==> src/rtl/fwrite_engine_if.sv <==
// Shared single-outstanding memory bus between the fwrite engine (master) and memory (slave).
// Latency: none, wires only; a transaction completes on the edge where valid && ready.
// Backpressure: the slave holds ready low to stall; the master keeps addr/write/wdata stable meanwhile.
//
// Signals: addr/size/valid/write/wdata driven by the master, rdata/ready driven by the slave.
interface fwrite_engine_if #(
    parameter int DATA_W = 32,
    parameter int ADDR_W = 32
);
    logic [ADDR_W-1:0] addr;
    logic [2:0]        size;
    logic              valid;
    logic              write;
    logic [DATA_W-1:0] wdata;
    logic [DATA_W-1:0] rdata;
    logic              ready;

    modport master (output addr, size, valid, write, wdata, input rdata, ready);
    modport slave  (input addr, size, valid, write, wdata, output rdata, ready);
endinterface

==> src/rtl/fwrite_engine.sv <==
// Copies elem_size*nmemb bytes from src to a fixed port (DST_INC=0) or incrementing dst (DST_INC=1).
// Latency: 1 + multiply cycles (highest set bit of nmemb + 1) + 4 cycles per byte with zero bus stall.
// Backpressure: each bus request is held until ready; abort takes effect only at a transaction boundary.
//
// Ports: clk, rstb (async active-low); start/abort control; src, dst, elem_size, nmemb job
// parameters; idle/done/aborted/ret/bytes_done status; bus = memory master port.
module fwrite_engine #(
    parameter int DATA_W  = 32,
    parameter int ADDR_W  = 32,
    parameter int MUL_W   = 16,
    parameter int LEN_W   = 32,
    parameter bit DST_INC = 1'b0
) (
    input  logic              clk,
    input  logic              rstb,
    input  logic              start,
    input  logic              abort,
    input  logic [ADDR_W-1:0] src,
    input  logic [ADDR_W-1:0] dst,
    input  logic [MUL_W-1:0]  elem_size,
    input  logic [MUL_W-1:0]  nmemb,
    output logic              idle,
    output logic              done,
    output logic              aborted,
    output logic [MUL_W-1:0]  ret,
    output logic [LEN_W-1:0]  bytes_done,
    fwrite_engine_if.master   bus
);
    localparam int LANES  = DATA_W / 8;
    localparam int LANE_W = $clog2(LANES);

    typedef enum logic [2:0] {S_IDLE, S_MUL, S_RD, S_WR, S_FIN} state_t;

    state_t             state, state_nxt;
    logic [ADDR_W-1:0]  src_q, dst_q, addr_q;
    logic [MUL_W-1:0]   nmemb_q, mplier;
    logic [LEN_W-1:0]   mcand, product, idx;
    logic [7:0]         byte_q;
    logic               valid_q, write_q, aborted_q;
    logic [DATA_W-1:0]  wdata_q;

    logic [LEN_W-1:0]   prod_nxt, idx_inc;
    logic               mul_last, xfer, fin_abort;
    logic [ADDR_W-1:0]  rd_addr, wr_addr;

    // Shift-add multiply: nmemb is the multiplier, elem_size the multiplicand.
    // A zero multiplicand cannot change the product, so it finishes at once.
    assign prod_nxt = mplier[0] ? product + mcand : product;
    assign mul_last = ((mplier >> 1) == '0) || (mcand == '0);

    assign xfer    = valid_q && bus.ready;
    assign idx_inc = idx + LEN_W'(1);
    assign rd_addr = src_q + ADDR_W'(idx);
    assign wr_addr = DST_INC ? dst_q + ADDR_W'(idx) : dst_q;

    // Abort ends the job either before a read is issued or when a read/write completes.
    assign fin_abort = abort && (((state == S_RD) && (!valid_q || bus.ready)) ||
                                 ((state == S_WR) && xfer));

    always_ff @(posedge clk or negedge rstb) begin
        if (!rstb) state <= S_IDLE;
        else       state <= state_nxt;
    end

    always_comb begin
        state_nxt = state;
        unique case (state)
            S_IDLE: if (start) state_nxt = S_MUL;
            S_MUL:  if (mul_last) state_nxt = (prod_nxt == '0) ? S_FIN : S_RD;
            S_RD: begin
                if (!valid_q) begin
                    if (abort) state_nxt = S_FIN;
                end else if (bus.ready) begin
                    state_nxt = abort ? S_FIN : S_WR;
                end
            end
            S_WR: begin
                if (xfer) state_nxt = (abort || idx_inc == product) ? S_FIN : S_RD;
            end
            S_FIN:   state_nxt = S_IDLE;
            default: state_nxt = S_IDLE;
        endcase
    end

    always_ff @(posedge clk or negedge rstb) begin
        if (!rstb) begin
            src_q      <= '0;
            dst_q      <= '0;
            nmemb_q    <= '0;
            mcand      <= '0;
            mplier     <= '0;
            product    <= '0;
            idx        <= '0;
            byte_q     <= '0;
            bytes_done <= '0;
            addr_q     <= '0;
            valid_q    <= 1'b0;
            write_q    <= 1'b0;
            wdata_q    <= '0;
            ret        <= '0;
            aborted_q  <= 1'b0;
        end else begin
            unique case (state)
                S_IDLE: begin
                    if (start) begin
                        src_q      <= src;
                        dst_q      <= dst;
                        nmemb_q    <= nmemb;
                        mcand      <= LEN_W'(elem_size);
                        mplier     <= nmemb;
                        product    <= '0;
                        idx        <= '0;
                        bytes_done <= '0;
                    end
                end
                S_MUL: begin
                    product <= prod_nxt;
                    mcand   <= mcand << 1;
                    mplier  <= mplier >> 1;
                end
                S_RD: begin
                    if (!valid_q) begin
                        if (!abort) begin
                            valid_q <= 1'b1;
                            write_q <= 1'b0;
                            addr_q  <= rd_addr;
                        end
                    end else if (bus.ready) begin
                        valid_q <= 1'b0;
                        byte_q  <= 8'(bus.rdata >> {addr_q[LANE_W-1:0], 3'b000});
                    end
                end
                S_WR: begin
                    if (!valid_q) begin
                        valid_q <= 1'b1;
                        write_q <= 1'b1;
                        addr_q  <= wr_addr;
                        wdata_q <= DATA_W'(byte_q) << {wr_addr[LANE_W-1:0], 3'b000};
                    end else if (bus.ready) begin
                        valid_q    <= 1'b0;
                        idx        <= idx_inc;
                        bytes_done <= bytes_done + LEN_W'(1);
                    end
                end
                default: ;
            endcase

            // Result is latched on entry to FIN so it is valid for the whole done cycle.
            if (state_nxt == S_FIN && state != S_FIN) begin
                ret       <= fin_abort ? '0 : nmemb_q;
                aborted_q <= fin_abort;
            end
        end
    end

    assign idle      = (state == S_IDLE);
    assign done      = (state == S_FIN);
    assign aborted   = aborted_q && done;
    assign bus.addr  = addr_q;
    assign bus.size  = 3'd0;
    assign bus.valid = valid_q;
    assign bus.write = write_q;
    assign bus.wdata = wdata_q;
endmodule

==> src/flat_wrapper.sv <==
// flat-port wrapper written by rule: the top's interface ports become plain ports
module fwrite_engine_flat 
#(
    parameter int DATA_W  = 32,
    parameter int ADDR_W  = 32,
    parameter int MUL_W   = 16,
    parameter int LEN_W   = 32,
    parameter bit DST_INC = 1'b0
)
  (clk, rstb, start, abort, src, dst, elem_size, nmemb, idle, done, aborted, ret, bytes_done, bus_addr, bus_size, bus_valid, bus_write, bus_wdata, bus_rdata, bus_ready);
  fwrite_engine_if #(.DATA_W(DATA_W), .ADDR_W(ADDR_W)) bus_i ();
  input  logic clk;
  input  logic rstb;
  input  logic start;
  input  logic abort;
  input  logic [ADDR_W-1:0] src;
  input  logic [ADDR_W-1:0] dst;
  input  logic [MUL_W-1:0] elem_size;
  input  logic [MUL_W-1:0] nmemb;
  output logic idle;
  output logic done;
  output logic aborted;
  output logic [MUL_W-1:0] ret;
  output logic [LEN_W-1:0] bytes_done;
  output wire logic [$bits(bus_i.addr)-1:0] bus_addr;
  output wire logic [$bits(bus_i.size)-1:0] bus_size;
  output wire logic [$bits(bus_i.valid)-1:0] bus_valid;
  output wire logic [$bits(bus_i.write)-1:0] bus_write;
  output wire logic [$bits(bus_i.wdata)-1:0] bus_wdata;
  input wire logic [$bits(bus_i.rdata)-1:0] bus_rdata;
  input wire logic [$bits(bus_i.ready)-1:0] bus_ready;
  assign bus_addr = bus_i.addr;
  assign bus_size = bus_i.size;
  assign bus_valid = bus_i.valid;
  assign bus_write = bus_i.write;
  assign bus_wdata = bus_i.wdata;
  assign bus_i.rdata = bus_rdata;
  assign bus_i.ready = bus_ready;
  fwrite_engine #(.DATA_W(DATA_W), .ADDR_W(ADDR_W), .MUL_W(MUL_W), .LEN_W(LEN_W), .DST_INC(DST_INC)) u_core (.clk(clk), .rstb(rstb), .start(start), .abort(abort), .src(src), .dst(dst), .elem_size(elem_size), .nmemb(nmemb), .idle(idle), .done(done), .aborted(aborted), .ret(ret), .bytes_done(bytes_done), .bus(bus_i));
endmodule
==> config.mk <==
export PLATFORM = ihp-sg13g2
export DESIGN_NAME = fwrite_engine_flat
export DESIGN_NICKNAME = d
export VERILOG_FILES = /design/src/rtl/fwrite_engine_if.sv /design/src/rtl/fwrite_engine.sv /design/src/flat_wrapper.sv
export SDC_FILE = /design/constraint.sdc
export NUM_CORES = 1
export LEC_CHECK = 0
export ABC_AREA = 1
export BUFFER_PORTS_ARGS = -buffer_cell sg13g2_buf_4
export CORE_MARGIN = 20
export CORE_UTILIZATION = 53
export CTS_CLUSTER_SIZE = 6
export DETAILED_ROUTE_END_ITERATION = 7
export PLACE_DENSITY = 0.79
export RECOVER_POWER = 100
export REMOVE_ABC_BUFFERS = 1
export SYNTH_ARGS = -nofsm -noshare
export SYNTH_HDL_FRONTEND = slang
export SYNTH_SLANG_ARGS = --single-unit
==> constraint.sdc <==
create_clock -name clk -period 3.11 [get_ports clk]
set_input_delay 0.4665 -clock clk [delete_from_list [all_inputs] [get_ports clk]]
set_output_delay 0.4665 -clock clk [all_outputs]
set_load 0.01 [all_outputs]
==> ihp-sg13g2_excerpts/config.mk <==
# Excerpt of ihp-sg13g2/config.mk
# A value set with ?= is a default, which the design's own settings replace.
export DONT_USE_CELLS += \
sg13g2_lgcp_1 \
sg13g2_sighold \
sg13g2_slgcp_1 \
sg13g2_dfrbp_2
export MIN_ROUTING_LAYER    ?= Metal2
export MAX_ROUTING_LAYER    ?= Metal5
==> ihp-sg13g2_excerpts/tech.lef <==
# Excerpt of ihp-sg13g2/lef/sg13g2_tech.lef
LAYER Metal2
  TYPE ROUTING ;
  DIRECTION VERTICAL ;
  PITCH 0.48 ;
  WIDTH 0.20 ;
END Metal2
LAYER Metal3
  TYPE ROUTING ;
  DIRECTION HORIZONTAL ;
  PITCH 0.42 ;
  WIDTH 0.20 ;
END Metal3
LAYER Metal4
  TYPE ROUTING ;
  DIRECTION VERTICAL ;
  PITCH 0.48 ;
  WIDTH 0.20 ;
END Metal4
LAYER Metal5
  TYPE ROUTING ;
  DIRECTION HORIZONTAL ;
  PITCH 0.42 ;
  WIDTH 0.20 ;
END Metal5
# Excerpt of ihp-sg13g2/lef/sg13g2_stdcell.lef
SITE CoreSite
  CLASS CORE ;
  SIZE 0.48 BY 3.78 ;
END CoreSite
==> ihp-sg13g2_excerpts/setRC.tcl <==
# Excerpt of ihp-sg13g2/setRC.tcl
# Resistance in kohm and capacitance in pF, per um of wire. Final timing uses extracted values instead.
set_layer_rc -layer Metal2 -resistance 2.53519E-03 -capacitance 1.69121E-04
set_layer_rc -layer Metal3 -resistance 1.54329E-03 -capacitance 1.82832E-04
set_layer_rc -layer Metal4 -resistance 6.31424E-04 -capacitance 1.66454E-04
set_layer_rc -layer Metal5 -resistance 6.84051E-04 -capacitance 8.57431E-05
set_wire_rc -signal -resistance 2.07259E-03 -capacitance 1.73072E-04
set_wire_rc -clock -resistance 2.48603E-03 -capacitance 1.44812E-04
==> ihp-sg13g2_excerpts/cells.lib <==
/* Excerpt of the cell library that the flow read, with its values unchanged. It holds, for a
   selection of cell families, the type with the most total area after synthesis (run 1). Some cells
   of the worst setup path after layout (run 1) are included. Delay tables are given for some arcs
   of that path, cut to the rows and columns near its slews and loads. Where several tables fit an
   arc's edges, the slowest sets its delay; tables that set no delay on this path are left out.
   Everything else is left out. */
/* ihp-sg13g2/lib/sg13g2_stdcell_typ_1p20V_25C.lib */
library (sg13g2_stdcell_typ_1p20V_25C) {
  delay_model : table_lookup;
  capacitive_load_unit (1,pf);
  leakage_power_unit : "1pW";
  time_unit : "1ns";
  voltage_unit : "1V";
  input_threshold_pct_fall : 50;
  input_threshold_pct_rise : 50;
  nom_temperature : 25;
  nom_voltage : 1.2;
  output_threshold_pct_fall : 50;
  output_threshold_pct_rise : 50;
  slew_lower_threshold_pct_fall : 20;
  slew_lower_threshold_pct_rise : 20;
  slew_upper_threshold_pct_fall : 80;
  slew_upper_threshold_pct_rise : 80;
  operating_conditions (sg13g2_stdcell_typ_1p20V_25C) {
    process : 1;
    temperature : 25;
    voltage : 1.2;
  }
  lu_table_template (TIMING_DELAY_7x7ds1) {
    variable_1 : input_net_transition;
    variable_2 : total_output_net_capacitance;
  }
  cell (sg13g2_a21oi_2) {
    area : 14.5152;
    pin (Y) {
      direction : "output";
      function : "!((A1*A2)+B1)";
      timing () {
        related_pin : "A2";
        timing_sense : negative_unate;
        timing_type : combinational;
        cell_rise (TIMING_DELAY_7x7ds1) {
          index_1 ("0.0186, 0.0966");
          index_2 ("0.001, 0.0468");
          values ( \
            "0.0509954, 0.185723", \
            "0.0785486, 0.218856" \
          );
        }
      }
    }
    pin (A1) {
      direction : "input";
      capacitance : 0.00581304;
    }
    pin (A2) {
      direction : "input";
      capacitance : 0.00608028;
    }
    pin (B1) {
      direction : "input";
      capacitance : 0.00564011;
    }
  }
  cell (sg13g2_dfrbpq_1) {
    area : 48.9888;
    cell_leakage_power : 510.516;
    pin (Q) {
      direction : "output";
      function : "IQ";
    }
    pin (CLK) {
      direction : "input";
      capacitance : 0.00276968;
    }
    pin (D) {
      direction : "input";
      capacitance : 0.00141962;
    }
    pin (RESET_B) {
      direction : "input";
      capacitance : 0.00508666;
    }
    ff (IQ,IQN) {
      clear : "RESET_B'";
      clocked_on : "CLK";
      next_state : "D";
    }
  }
  cell (sg13g2_dfrbpq_2) {
    area : 50.8032;
    pin (Q) {
      direction : "output";
      function : "IQ";
      timing () {
        related_pin : "CLK";
        timing_sense : non_unate;
        timing_type : rising_edge;
        cell_fall (TIMING_DELAY_7x7ds1) {
          index_1 ("0.0186, 0.0966");
          index_2 ("0.001, 0.0468");
          values ( \
            "0.166796, 0.229169", \
            "0.204373, 0.266674" \
          );
        }
      }
    }
    pin (CLK) {
      direction : "input";
      capacitance : 0.00277906;
    }
    pin (D) {
      direction : "input";
      capacitance : 0.00142328;
    }
    pin (RESET_B) {
      direction : "input";
      capacitance : 0.00513072;
    }
    ff (IQ,IQN) {
      clear : "RESET_B'";
      clocked_on : "CLK";
      next_state : "D";
    }
  }
  cell (sg13g2_inv_1) {
    area : 5.4432;
    cell_leakage_power : 63.0032;
    pin (Y) {
      direction : "output";
      function : "!(A)";
    }
    pin (A) {
      direction : "input";
      capacitance : 0.00286745;
    }
  }
  cell (sg13g2_nand2_1) {
    area : 7.2576;
    cell_leakage_power : 81.2456;
    pin (Y) {
      direction : "output";
      function : "!(A*B)";
    }
    pin (A) {
      direction : "input";
      capacitance : 0.00288593;
    }
    pin (B) {
      direction : "input";
      capacitance : 0.00297812;
    }
  }
  cell (sg13g2_nand2_2) {
    area : 10.8864;
    pin (Y) {
      direction : "output";
      function : "!(A*B)";
      timing () {
        related_pin : "A";
        timing_sense : negative_unate;
        timing_type : combinational;
        cell_fall (TIMING_DELAY_7x7ds1) {
          index_1 ("0.0186, 0.0966, 0.174");
          index_2 ("0.001, 0.0468, 0.078");
          values ( \
            "0.027759, 0.128487, 0.194985", \
            "0.0486642, 0.169885, 0.237191", \
            "0.0604594, 0.205843, 0.277278" \
          );
        }
      }
    }
    pin (A) {
      direction : "input";
      capacitance : 0.00559162;
    }
    pin (B) {
      direction : "input";
      capacitance : 0.00571313;
    }
  }
  cell (sg13g2_nor2_1) {
    area : 7.2576;
    cell_leakage_power : 82.9235;
    pin (Y) {
      direction : "output";
      function : "!(A+B)";
    }
    pin (A) {
      direction : "input";
      capacitance : 0.00304068;
    }
    pin (B) {
      direction : "input";
      capacitance : 0.00291906;
    }
  }
  cell (sg13g2_nor2_2) {
    area : 10.8864;
    pin (Y) {
      direction : "output";
      function : "!(A+B)";
      timing () {
        related_pin : "A";
        timing_sense : negative_unate;
        timing_type : combinational;
        cell_rise (TIMING_DELAY_7x7ds1) {
          index_1 ("0.0186, 0.0966");
          index_2 ("0.001, 0.0234");
          values ( \
            "0.0393946, 0.106203", \
            "0.0627281, 0.136898" \
          );
        }
      }
    }
    pin (A) {
      direction : "input";
      capacitance : 0.00580332;
    }
    pin (B) {
      direction : "input";
      capacitance : 0.00560432;
    }
  }
  cell (sg13g2_o21ai_1) {
    area : 9.072;
    cell_leakage_power : 126.64;
    pin (Y) {
      direction : "output";
      function : "!((A1+A2)*B1)";
    }
    pin (A1) {
      direction : "input";
      capacitance : 0.00337155;
    }
    pin (A2) {
      direction : "input";
      capacitance : 0.0033406;
    }
    pin (B1) {
      direction : "input";
      capacitance : 0.00320963;
    }
  }
  cell (sg13g2_xnor2_1) {
    area : 14.5152;
    pin (Y) {
      direction : "output";
      function : "!(A^B)";
      timing () {
        related_pin : "B";
        timing_sense : positive_unate;
        timing_type : combinational;
        when : "A";
        cell_fall (TIMING_DELAY_7x7ds1) {
          index_1 ("0.0186, 0.0966, 0.174");
          index_2 ("0.001, 0.0234, 0.039");
          values ( \
            "0.0719399, 0.16319, 0.226812", \
            "0.103958, 0.197621, 0.261463", \
            "0.124748, 0.219568, 0.283388" \
          );
        }
      }
    }
    pin (A) {
      direction : "input";
      capacitance : 0.00562179;
    }
    pin (B) {
      direction : "input";
      capacitance : 0.00508831;
    }
  }
}
Cells and area after synthesis (run 1), for the excerpt's cell types
{ "synth_cells_by_type": {"columns": ["cell", "n", "total_area_um2"], "rows": [
  ["dfrbpq_1", 318, 15578.4],
  ["nand2_1", 469, 3403.8],
  ["o21ai_1", 265, 2404.1],
  ["inv_1", 268, 1458.8],
  ["nor2_1", 148, 1074.1],
  ["xnor2_1", 60, 870.9],
  ["nand2_2", 52, 566.1],
  ["nor2_2", 17, 185.1],
  ["a21oi_2", 3, 43.5],
  ["other types (28)", 676, 7271.8],
  ["total", 2276, 32856.7]
]} }

Slew, load and delay along the final worst setup path (run 1)
With extracted wires. A load is pins plus wire; the timer also models wire resistance, so a delay can differ from the table's value at that load.
{ "layout_path_start": {"path_type": "flip-flop to flip-flop", "launch_clk_at_ns": 0.3330} }
{ "layout_path_arcs": {"columns": ["cell", "pins", "edge_in_out", "input_wire_delay_ns", "input_slew_ns", "load_pF", "arc_delay_ns", "t_out_ns"], "rows": [
  ["dfrbpq_2", "CLK->Q", "rise->fall", 0.0000, 0.0255, 0.0194, 0.1950, 0.5281],
  ["buf_8", "A->X", "fall->fall", 0.0002, 0.0423, 0.0238, 0.0823, 0.6106],
  ["xnor2_1", "B->Y", "fall->fall", 0.0007, 0.0248, 0.0079, 0.1025, 0.7138],
  ["buf_2", "A->X", "fall->fall", 0.0001, 0.0672, 0.0095, 0.0952, 0.8091],
  ["nor2_2", "A->Y", "fall->rise", 0.0002, 0.0287, 0.0112, 0.0731, 0.8824],
  ["nor2b_2", "A->Y", "rise->fall", 0.0002, 0.0679, 0.0222, 0.0657, 0.9483],
  ["a21oi_2", "A2->Y", "fall->rise", 0.0007, 0.0508, 0.0097, 0.0884, 1.0374],
  ["nand2_2", "A->Y", "rise->fall", 0.0001, 0.0687, 0.0069, 0.0559, 1.0934],
  ["nand2_2", "A->Y", "fall->rise", 0.0001, 0.0408, 0.0138, 0.0461, 1.1395],
  ["inv_2", "A->Y", "rise->fall", 0.0002, 0.0513, 0.0117, 0.0398, 1.1795],
  ["nand2_2", "A->Y", "fall->rise", 0.0001, 0.0285, 0.0078, 0.0330, 1.2126],
  ["nand3b_1", "B->Y", "rise->fall", 0.0001, 0.0439, 0.0094, 0.1161, 1.3288],
  ["[... 17 more ...]", null, null, null, null, null, null, null],
  ["nand2_2", "B->Y", "fall->rise", 0.0002, 0.1175, 0.0073, 0.0646, 2.9990],
  ["nand3_1", "A->Y", "rise->fall", 0.0001, 0.0457, 0.0091, 0.1034, 3.1025],
  ["nand2_1", "B->Y", "fall->rise", 0.0001, 0.0983, 0.0071, 0.0748, 3.1774],
  ["nand3_1", "A->Y", "rise->fall", 0.0001, 0.0548, 0.0110, 0.1191, 3.2965],
  ["nand2_2", "B->Y", "fall->rise", 0.0001, 0.1145, 0.0091, 0.0674, 3.3641],
  ["nand3_1", "A->Y", "rise->fall", 0.0001, 0.0482, 0.0109, 0.1154, 3.4797],
  ["nand2_2", "B->Y", "fall->rise", 0.0001, 0.1124, 0.0107, 0.0702, 3.5500],
  ["nand2_2", "A->Y", "rise->fall", 0.0002, 0.0506, 0.0051, 0.0461, 3.5963],
  ["nand2_1", "A->Y", "fall->rise", 0.0001, 0.0331, 0.0035, 0.0343, 3.6307],
  ["nand3_1", "A->Y", "rise->fall", 0.0000, 0.0372, 0.0049, 0.0742, 3.7049],
  ["nand2_1", "A->Y", "fall->rise", 0.0000, 0.0736, 0.0034, 0.0461, 3.7511],
  ["nand2_1", "A->Y", "rise->fall", 0.0000, 0.0406, 0.0036, 0.0480, 3.7991]
]} }
{ "layout_path_end": {"arrival_time_ns": 3.7991, "required_ns": 3.3298, "path_slack_ns": -0.4693} }

==> summary.md, run 1 <==
| Metric | Value |
|---|---|
| Pre-CTS WS | -0.386 ns |
| Power Internal | 12500 uW |
| Largest stage delay, worst path | 0.20 ns |
| Gr busiest metal | Metal2 |
| Wirelength per Cell | 25.5 um |
| Largest net degree at the start of global routing | 9 |
| Cell depth of the worst flop-to-flop path | 40 |
| Hold endpoint | u_core.bus.addr[23]$_DFFE_PN0P_ |
| Leak | 1.52 uW |
| Wl on Metal2 | 39400 um |
| Cell row count | 65 |
| Seq pwr share | 44.7% |
| Taps Inserted | 0 |
| Final worst slack | -0.469 ns |
| Logic gate share of total power | 32.0% |
| Power Density | 423 nW/um^2 |
| Yosys top cell area share | 47.4% |
| Synth cell types | 37 |
| Crit Path Category | reg2reg |
| Drt total wl | 76700 um |
| Synthesized flop and latch total | 318 |
| Pre-Repair DR Iteration Count | 5 |
| CTS clk-pin slew, worst paths | 0.03 ns |
| WP data required | 3.33 ns |
| Global-route track usage on Metal4 | 0.636% |
| Fin nets | 3143 |
| Layout area overhead | 27.4% |
| DP Cell Count | 2785 |
| Final Critical Period | 3.58 ns |
| # Max-Cap Violations | 0 |
| Initial Utilization | 53.8% |
| Hpwl dp | 57300 um |
| Placeable Area | 61100 um^2 |
| Post-synthesis simple-gate area fraction | 24.1% |
| Placed instance area | 37900 um^2 |
| HP Class | reg2reg |
| Share of cells above drive strength 1 | 13.6% |
| Ranking of synthesized cells by area | dfrbpq_1, nand2_1, o21ai_1, inv_1, nor2_1 |
| Total GRT Usage | 11.8% |
| Syn Std Cell Area | 32900 um^2 |
| Initial antenna violation count | 0 |
| Main combinational cell family by area after synthesis | simple AND/OR/NAND/NOR gates |
| Most area-hungry cell type in the Yosys netlist | dfrbpq_1 |
| Grt Metal2 use | 30.1% |
| I/O pin total | 253 |
| GPL Wtd Cong | 0.609 |
| CTS Hold Bufs | 0 |
| Clock power share | 23.3% |
| Die Y | 289 um |
| Skew final | 0.00988 ns |
| DIE AREA | 83500 um^2 |
| Slew @ Worst Pin | 0.396 ns |
| Commonest cells after routing, fill and taps aside | buf_1, nand2_1, dfrbpq_1, inv_1, o21ai_1 |
| Slew margin rel. | 84.2% |
| Final ANT Viol Nets | 0 |
| R2r setup slk | -0.47 ns |
| CTS sink cnt | 318 |
| Final Cell Area | 41900 um^2 |
| Worst-skew pair later-pin latency | 0.34 ns |
| Setup violators final | 27 |
| Die Width | 289 um |
| Hold Path Depth | 2 |
| Global Route Metal3 Usage | 17.8% |
| H-tree Lvls | 3 |
| Post-Layout Cell Count | 3011 |
| Gate Count Post-Synth | 2276 |
| Max VDD drop | 0.0134 V |
| Slowest-stage cell, CP | dfrbpq_2 |
| Portion of netlist area occupied by mux cells | 2.65% |
| Violated checks | setup timing |
| Register area share after synthesis | 47.4% |
| Sw frac | 29.3% |
| Post-Syn Area per Cell | 14.4 um^2 |
| Fmax | 0.279 GHz |
| CTS Buf Count | 62 |
| Count of final max-slew check failures | 0 |
| First-pass GRT wire length | 119000 um |
| Dominant synthesized flop cell | dfrbpq_1 |
| CP Max Fanout | 3 |
| Compound-cell area share of the yosys netlist | 12.6% |
| Vias/cell | 5.92 |
| Number of remaining DRC errors | 0 |
| Worst R2R Start | u_core.idx[1]$_DFFE_PN0P_ |
| Post-synthesis xor/xnor area fraction | 3.40% |
| CTS tree | done |
| Fin. Hold Viols | 0 |
| Metal3 wire len | 32500 um |
| Leading cell type in the layout, fill and taps excluded | buf_1 |
| CP Data Arrival Time | 3.80 ns |
| IO buf count | 249 |
| Outcome | complete, but fails checks |
| Antenna diode count | 0 |
| Via count | 17800 |
| Psw | 5180 uW |
| Root Buffer | buf_8 |
| Period utilisation layout | 115% |
| Reg2reg end | u_core.bus.addr[31]$_DFFE_PN0P_ |
| Initial DRC count | 1164 |
| Overflow after GRT | 0 |
| CTS max path bufs | 3 |
| Max-fanout violation count | 0 |
| Setup crit end kind | register |
| Hold_sp | u_core.bus.addr[23]$_DFFE_PN0P_ |
| Metal4 Wirelength | 4750 um |
| Yosys warns | 1 |
| RSZ-0062 raised after global routing | yes |
| Critical path startpoint category | register |
| Vias in the first global route | 17500 |
-- critical path, delay by kind of cell, from the launching register on --
family	cells	cell delay (ns)
flip-flops	1	0.20
buffers and inverters	4	0.29
AND/OR/NAND/NOR	34	2.79
AO/OA/AOI/OAI	1	0.09
XOR/XNOR	1	0.10
-- per-stage QoR --
stage | power [uW] | setup TNS [ns] | util, % | hold slack, ns
finish | 17700 | -9.83 | 68.5 | 0.284
global route | 18600 | -18.38 | 68.5 | 0.265
CTS | 17400 | -6.20 | 68.8 | 0.268
detailed placement | 13000 | -7.60 | 62.0 | 0.280
global placement | 12800 | -4.34 | 62.0 | 0.277
floorplan | 11000 | -102.48 | - | 0.266
-- cell families after synthesis --
kind of cell,Yosys count
AO/OA/AOI/OAI,431
XOR/XNOR,77
buffers and inverters,435
flip-flops,318
multiplexers,48
other,1
AND/OR/NAND/NOR,966
-- flip-flops by register name, indices dropped and copies added, names as in the netlist --
signal             cells
u_core.aborted_q       1
u_core.bus.addr       32
u_core.bus.valid       1
u_core.bus.wdata      32
u_core.bus.write       1
u_core.byte_q          8
u_core.bytes_done     32
u_core.dst_q          32
u_core.idx            32
u_core.mcand          32
u_core.mplier         16
u_core.nmemb_q        16
u_core.product        32
u_core.ret            16
u_core.src_q          32
u_core.state           3
-- cell usage after synthesis, types with 2 or more instances --
| library cell | instances |
|---|---|
| nand2_1 | 469 |
| dfrbpq_1 | 318 |
| inv_1 | 268 |
| o21ai_1 | 265 |
| nor2_1 | 148 |
| nand3_1 | 115 |
| a21oi_1 | 108 |
| buf_1 | 103 |
| xnor2_1 | 60 |
| nand2_2 | 52 |
| nor3_1 | 50 |
| mux2_1 | 48 |
| nor2b_1 | 36 |
| a21o_1 | 31 |
| nand2b_1 | 22 |
| nand4_1 | 22 |
| inv_2 | 21 |
| buf_8 | 19 |
| nor2_2 | 17 |
| xor2_1 | 17 |
| a221oi_1 | 16 |
| buf_4 | 14 |
| nor4_1 | 11 |
| a22oi_1 | 8 |
| nand3b_1 | 8 |
| and2_1 | 5 |
| inv_4 | 5 |
| a21oi_2 | 3 |
| and3_1 | 3 |
| buf_16 | 3 |
| nor3_2 | 3 |
| and2_2 | 2 |
| nand2b_2 | 2 |
-- cell type report --
cell class / instances / area (um^2)
tie cells: 3 / 21.8
multi-input cells: 1522 / 14400
clock buffers: 65 / 2750
fillers: 2814 / 19200
flip-flops and latches: 318 / 15600
inverters: 294 / 1670
repair buffers: 809 / 7440
-- metal layers --
layer	up-vias	share of wire [%]
Metal5	-	0.066
Metal4	8	6.2
Metal3	698	42
Metal2	8072	51
Metal1	9035	-
-- timing repair --
action	4_1_cts	5_1_grt
gates resized for setup	27	101
pin swaps	14	62
endpoints found under the hold margin	0	0
setup buffers	172	41
endpoints found under the setup margin	26	45
-- worst max-delay path by stage --
stage               depth (start not counted)                           endpoint                       from  slack [ns]
CTS                                        41         u_core.ret[11]$_DFFE_PN0P_  u_core.idx[0]$_DFFE_PN0P_       -0.27
global route                               40    u_core.bus.addr[31]$_DFFE_PN0P_  u_core.idx[1]$_DFFE_PN0P_       -0.75
floorplan                                  24  u_core.bytes_done[24]$_DFFE_PN0P_  u_core.state[1]$_DFF_PN0_       -2.81
global placement                           38    u_core.bus.addr[31]$_DFFE_PN0P_  u_core.idx[0]$_DFFE_PN0P_       -0.24
finish                                     40    u_core.bus.addr[31]$_DFFE_PN0P_  u_core.idx[1]$_DFFE_PN0P_       -0.47
detailed placement                         38    u_core.bus.addr[31]$_DFFE_PN0P_  u_core.idx[0]$_DFFE_PN0P_       -0.39
-- power groups by stage --
stage | Combinational (uW) | Clock (uW) | Sequential (uW)
global placement | 4900 | 0 | 7900
CTS | 5340 | 4130 | 7900
finish | 5650 | 4130 | 7910
global route | 6280 | 4290 | 8000
floorplan | 3140 | 0 | 7880
detailed placement | 5090 | 0 | 7930
No activity file was read; power rests on OpenSTA's default activity.
==> run 2: changes to the inputs <==
--- a/config.mk
+++ b/config.mk
@@ -6,12 +6,12 @@
 export NUM_CORES = 1
 export LEC_CHECK = 0
 export ABC_AREA = 1
-export BUFFER_PORTS_ARGS = -buffer_cell sg13g2_buf_4
 export CORE_MARGIN = 20
-export CORE_UTILIZATION = 53
+export CORE_UTILIZATION = 55
 export CTS_CLUSTER_SIZE = 6
 export DETAILED_ROUTE_END_ITERATION = 7
-export PLACE_DENSITY = 0.79
+export DONT_BUFFER_PORTS = 1
+export PLACE_DENSITY = 0.76
 export RECOVER_POWER = 100
 export REMOVE_ABC_BUFFERS = 1
 export SYNTH_ARGS = -nofsm -noshare
==> run 2 against run 1 <==
Net effect: the flow still finishes with violations (setup timing); sequential share of layout area is 3.7 points higher; clock skew decreased by 0.00097 ns; die area down 3.1%; global-route usage shrank 0.81 points; clock-buffer cell count is the same; non-clock buffer count decreased by 329; flip-flop and latch count stayed put; via count down 8.7%; final cell count down 11%; register-to-register slack barely moved; largest cell class unchanged; highest routed layer unchanged.
==> summary.md, run 2 (synthesis results as in run 1) <==
| Metric | Value |
|---|---|
| Worst-skew pair later-pin latency | 0.33 ns (about the same) |
| Final worst slack | -0.471 ns (-0.00171 ns) |
| Wirelength per Cell | 26.1 um (+2.3%) |
| Gr busiest metal | Metal2 |
| CTS tree | done |
| Hpwl dp | 51500 um (-10%) |
| Critical path startpoint category | register |
| CTS Buf Count | 62 (unchanged) |
| Initial antenna violation count | 0 (unchanged) |
| Design Power | 17100 uW (-3.5%) |
| Overflow after GRT | 0 (unchanged) |
| Total GRT Usage | 11.0% (-0.81 points) |
| WP data required | 3.32 ns (about the same) |
| # Max-Cap Violations | 0 (unchanged) |
| Global Route Metal3 Usage | 16.9% (-0.96 points) |
| Number of remaining DRC errors | 0 (unchanged) |
| Metal4 Wirelength | 3390 um (-29%) |
| Pre-Repair DR Iteration Count | 4 (-1) |
| Via count | 16300 (-8.7%) |
| Share of cells above drive strength 1 | 10.3% (-3.4 points) |
| RSZ-0062 raised after global routing | yes |
| Outcome | complete, but fails checks |
| DIE AREA | 80900 um^2 (-3.1%) |
| Max VDD drop | 0.0206 V (+53%) |
| Final ANT Viol Nets | 0 (unchanged) |
| IO buf count | 0 (-100%) |
| Antenna diode count | 0 (unchanged) |
| Fin. Hold Viols | 0 (unchanged) |
| Max-fanout violation count | 0 (unchanged) |
| HP Class | in2reg |
| CTS Hold Bufs | 0 (unchanged) |
| Metal3 wire len | 30100 um (-7.6%) |
| Commonest cells after routing, fill and taps aside | buf_1, nand2_1, dfrbpq_1, inv_1, o21ai_1 |
| Largest stage delay, worst path | 0.20 ns (about the same) |
| Cell row count | 63 (-3.1%) |
| Die Width | 284 um (-1.6%) |
| Die Y | 284 um (-1.6%) |
| Fmax | 0.279 GHz (about the same) |
| Leak | 1.51 uW (-1.1%) |
| Vias/cell | 6.06 (+2.5%) |
| Leading cell type in the layout, fill and taps excluded | buf_1 |
| Largest net degree at the start of global routing | 319 (+310) |
| Slowest-stage cell, CP | dfrbpq_2 |
| Layout area overhead | 15.8% |
| Power Density | 449 nW/um^2 (+6.2%) |
| I/O pin total | 253 (unchanged) |
| Slew margin rel. | 69.3% (-15 points) |
| Grt Metal2 use | 27.7% (-2.4 points) |
| Vias in the first global route | 15800 (-10%) |
| Hold_ws | 0.248 ns (-0.0355 ns) |
| Global-route track usage on Metal4 | 0.597% (-0.039 points) |
| Fillcell total | 2830 (+0.57%) |
| Final Critical Period | 3.58 ns (+0.00171 ns) |
| First-pass GRT wire length | 107000 um (-10%) |
| Initial Utilization | 56.6% (+2.8 points) |
| Slew @ Worst Pin | 0.769 ns (+0.373 ns) |
| Count of final max-slew check failures | 0 (unchanged) |
| Skew final | 0.00891 ns (-0.000969 ns) |
| CP Data Arrival Time | 3.79 ns (about the same) |
| Period utilisation layout | 115% (about the same) |
| Initial DRC count | 1119 (-3.9%) |
| Setup violators final | 26 (-3.7%) |
| CTS clk-pin slew, worst paths | 0.02 ns (about the same) |
| GPL Wtd Cong | 0.562 (-7.6%) |
| Cell depth of the worst flop-to-flop path | 40 (unchanged) |
| Root Buffer | buf_8 |
| Placeable Area | 58100 um^2 (-4.9%) |
| Hold Path Depth | 2 (unchanged) |
| Wl on Metal2 | 36500 um (-7.4%) |
| CP Max Fanout | 4 (+1) |
| Fin nets | 2814 (-10%) |
| CTS max path bufs | 3 (unchanged) |
| H-tree Lvls | 3 (unchanged) |
| CTS sink cnt | 318 (unchanged) |
| Violated checks | setup timing |
| Drt total wl | 70000 um (-8.8%) |
| Setup crit end kind | register |
| Crit Path Category | reg2reg |
| Taps Inserted | 0 (unchanged) |
==> run 2: cell types whose count changed in the layout (fill, tap and decap cells not counted), sizes merged <==
| cell | change |
|---|---|
| buf | -274 |
| dlygate4sd2 | -55 |
==> run 2: report_power, final <==
part	internal, uW	switching, uW	total, uW
clock	2800	1310	4110
sequential	7360	614	7970
combinational	2030	2960	4990
==> run 2: worst paths after layout <==
path	startpoint	end	slack, ns
min in group asynchronous	rstb	u_core.nmemb_q[10]$_DFFE_PN0P_	0.26
max in group asynchronous	rstb	u_core.idx[31]$_DFFE_PN0P_	2.27
hold / removal	elem_size[0]	u_core.mcand[0]$_DFFE_PN0P_	0.25
hold reg to reg	u_core.nmemb_q[7]$_DFFE_PN0P_	u_core.nmemb_q[7]$_DFFE_PN0P_	0.29
setup reg to reg	u_core.idx[1]$_DFFE_PN0P_	u_core.ret[4]$_DFFE_PN0P_	-0.47
setup / recovery	u_core.idx[1]$_DFFE_PN0P_	u_core.ret[4]$_DFFE_PN0P_	-0.47
==> run 2: cell type report <==
cell class                 count  area (um^2)  share of cell area [%]
inverter                     294         1660                    4.37
tie                            3         21.8                  0.0572
clock buffer                  65         2750                    7.23
sequential                   318        15600                    41.0
timing repair buffer         480         3680                    9.66
multi-input combinational   1522        14400                    37.7
==> run 2: metal layers <==
metal   vias up  share of wire [%]
Metal4        2                4.8
Metal5        -             0.0014
Metal3      472                 43
Metal2     7424                 52
Metal1     8358                  -
==> run 2: through the flow <==
stage                     setup slack (ns)  TNS [ns]  cell area, um^2  utilization (%)  cells
final                               -0.471     -9.76            38100             65.5   2682
after floorplan                      -2.81   -102.48            31300                -   2137
after detailed placement            -0.512     -8.22            34000             58.5   2495
after global placement              -0.327     -4.36            34000             58.5   2495
after CTS                           -0.300     -6.53            37700             64.9   2682
after global routing                -0.751    -17.77            38100             65.5   2682
==> run 2: timing repair <==
| item | in CTS | in global routing |
|---|---|---|
| endpoints found under the setup margin | 27 | 44 |
| pin swaps | 12 | 65 |
| setup buffers | 122 | 50 |
| gates resized for setup | 15 | 92 |
==> run 2: critical path, delay by kind of cell, from the launching register on <==
family          cells  cell delay (ns)
xor+xnor            2             0.26
simple gates       31             2.49
flops               1             0.20
compound gates      1             0.10
buf+inv             6             0.42
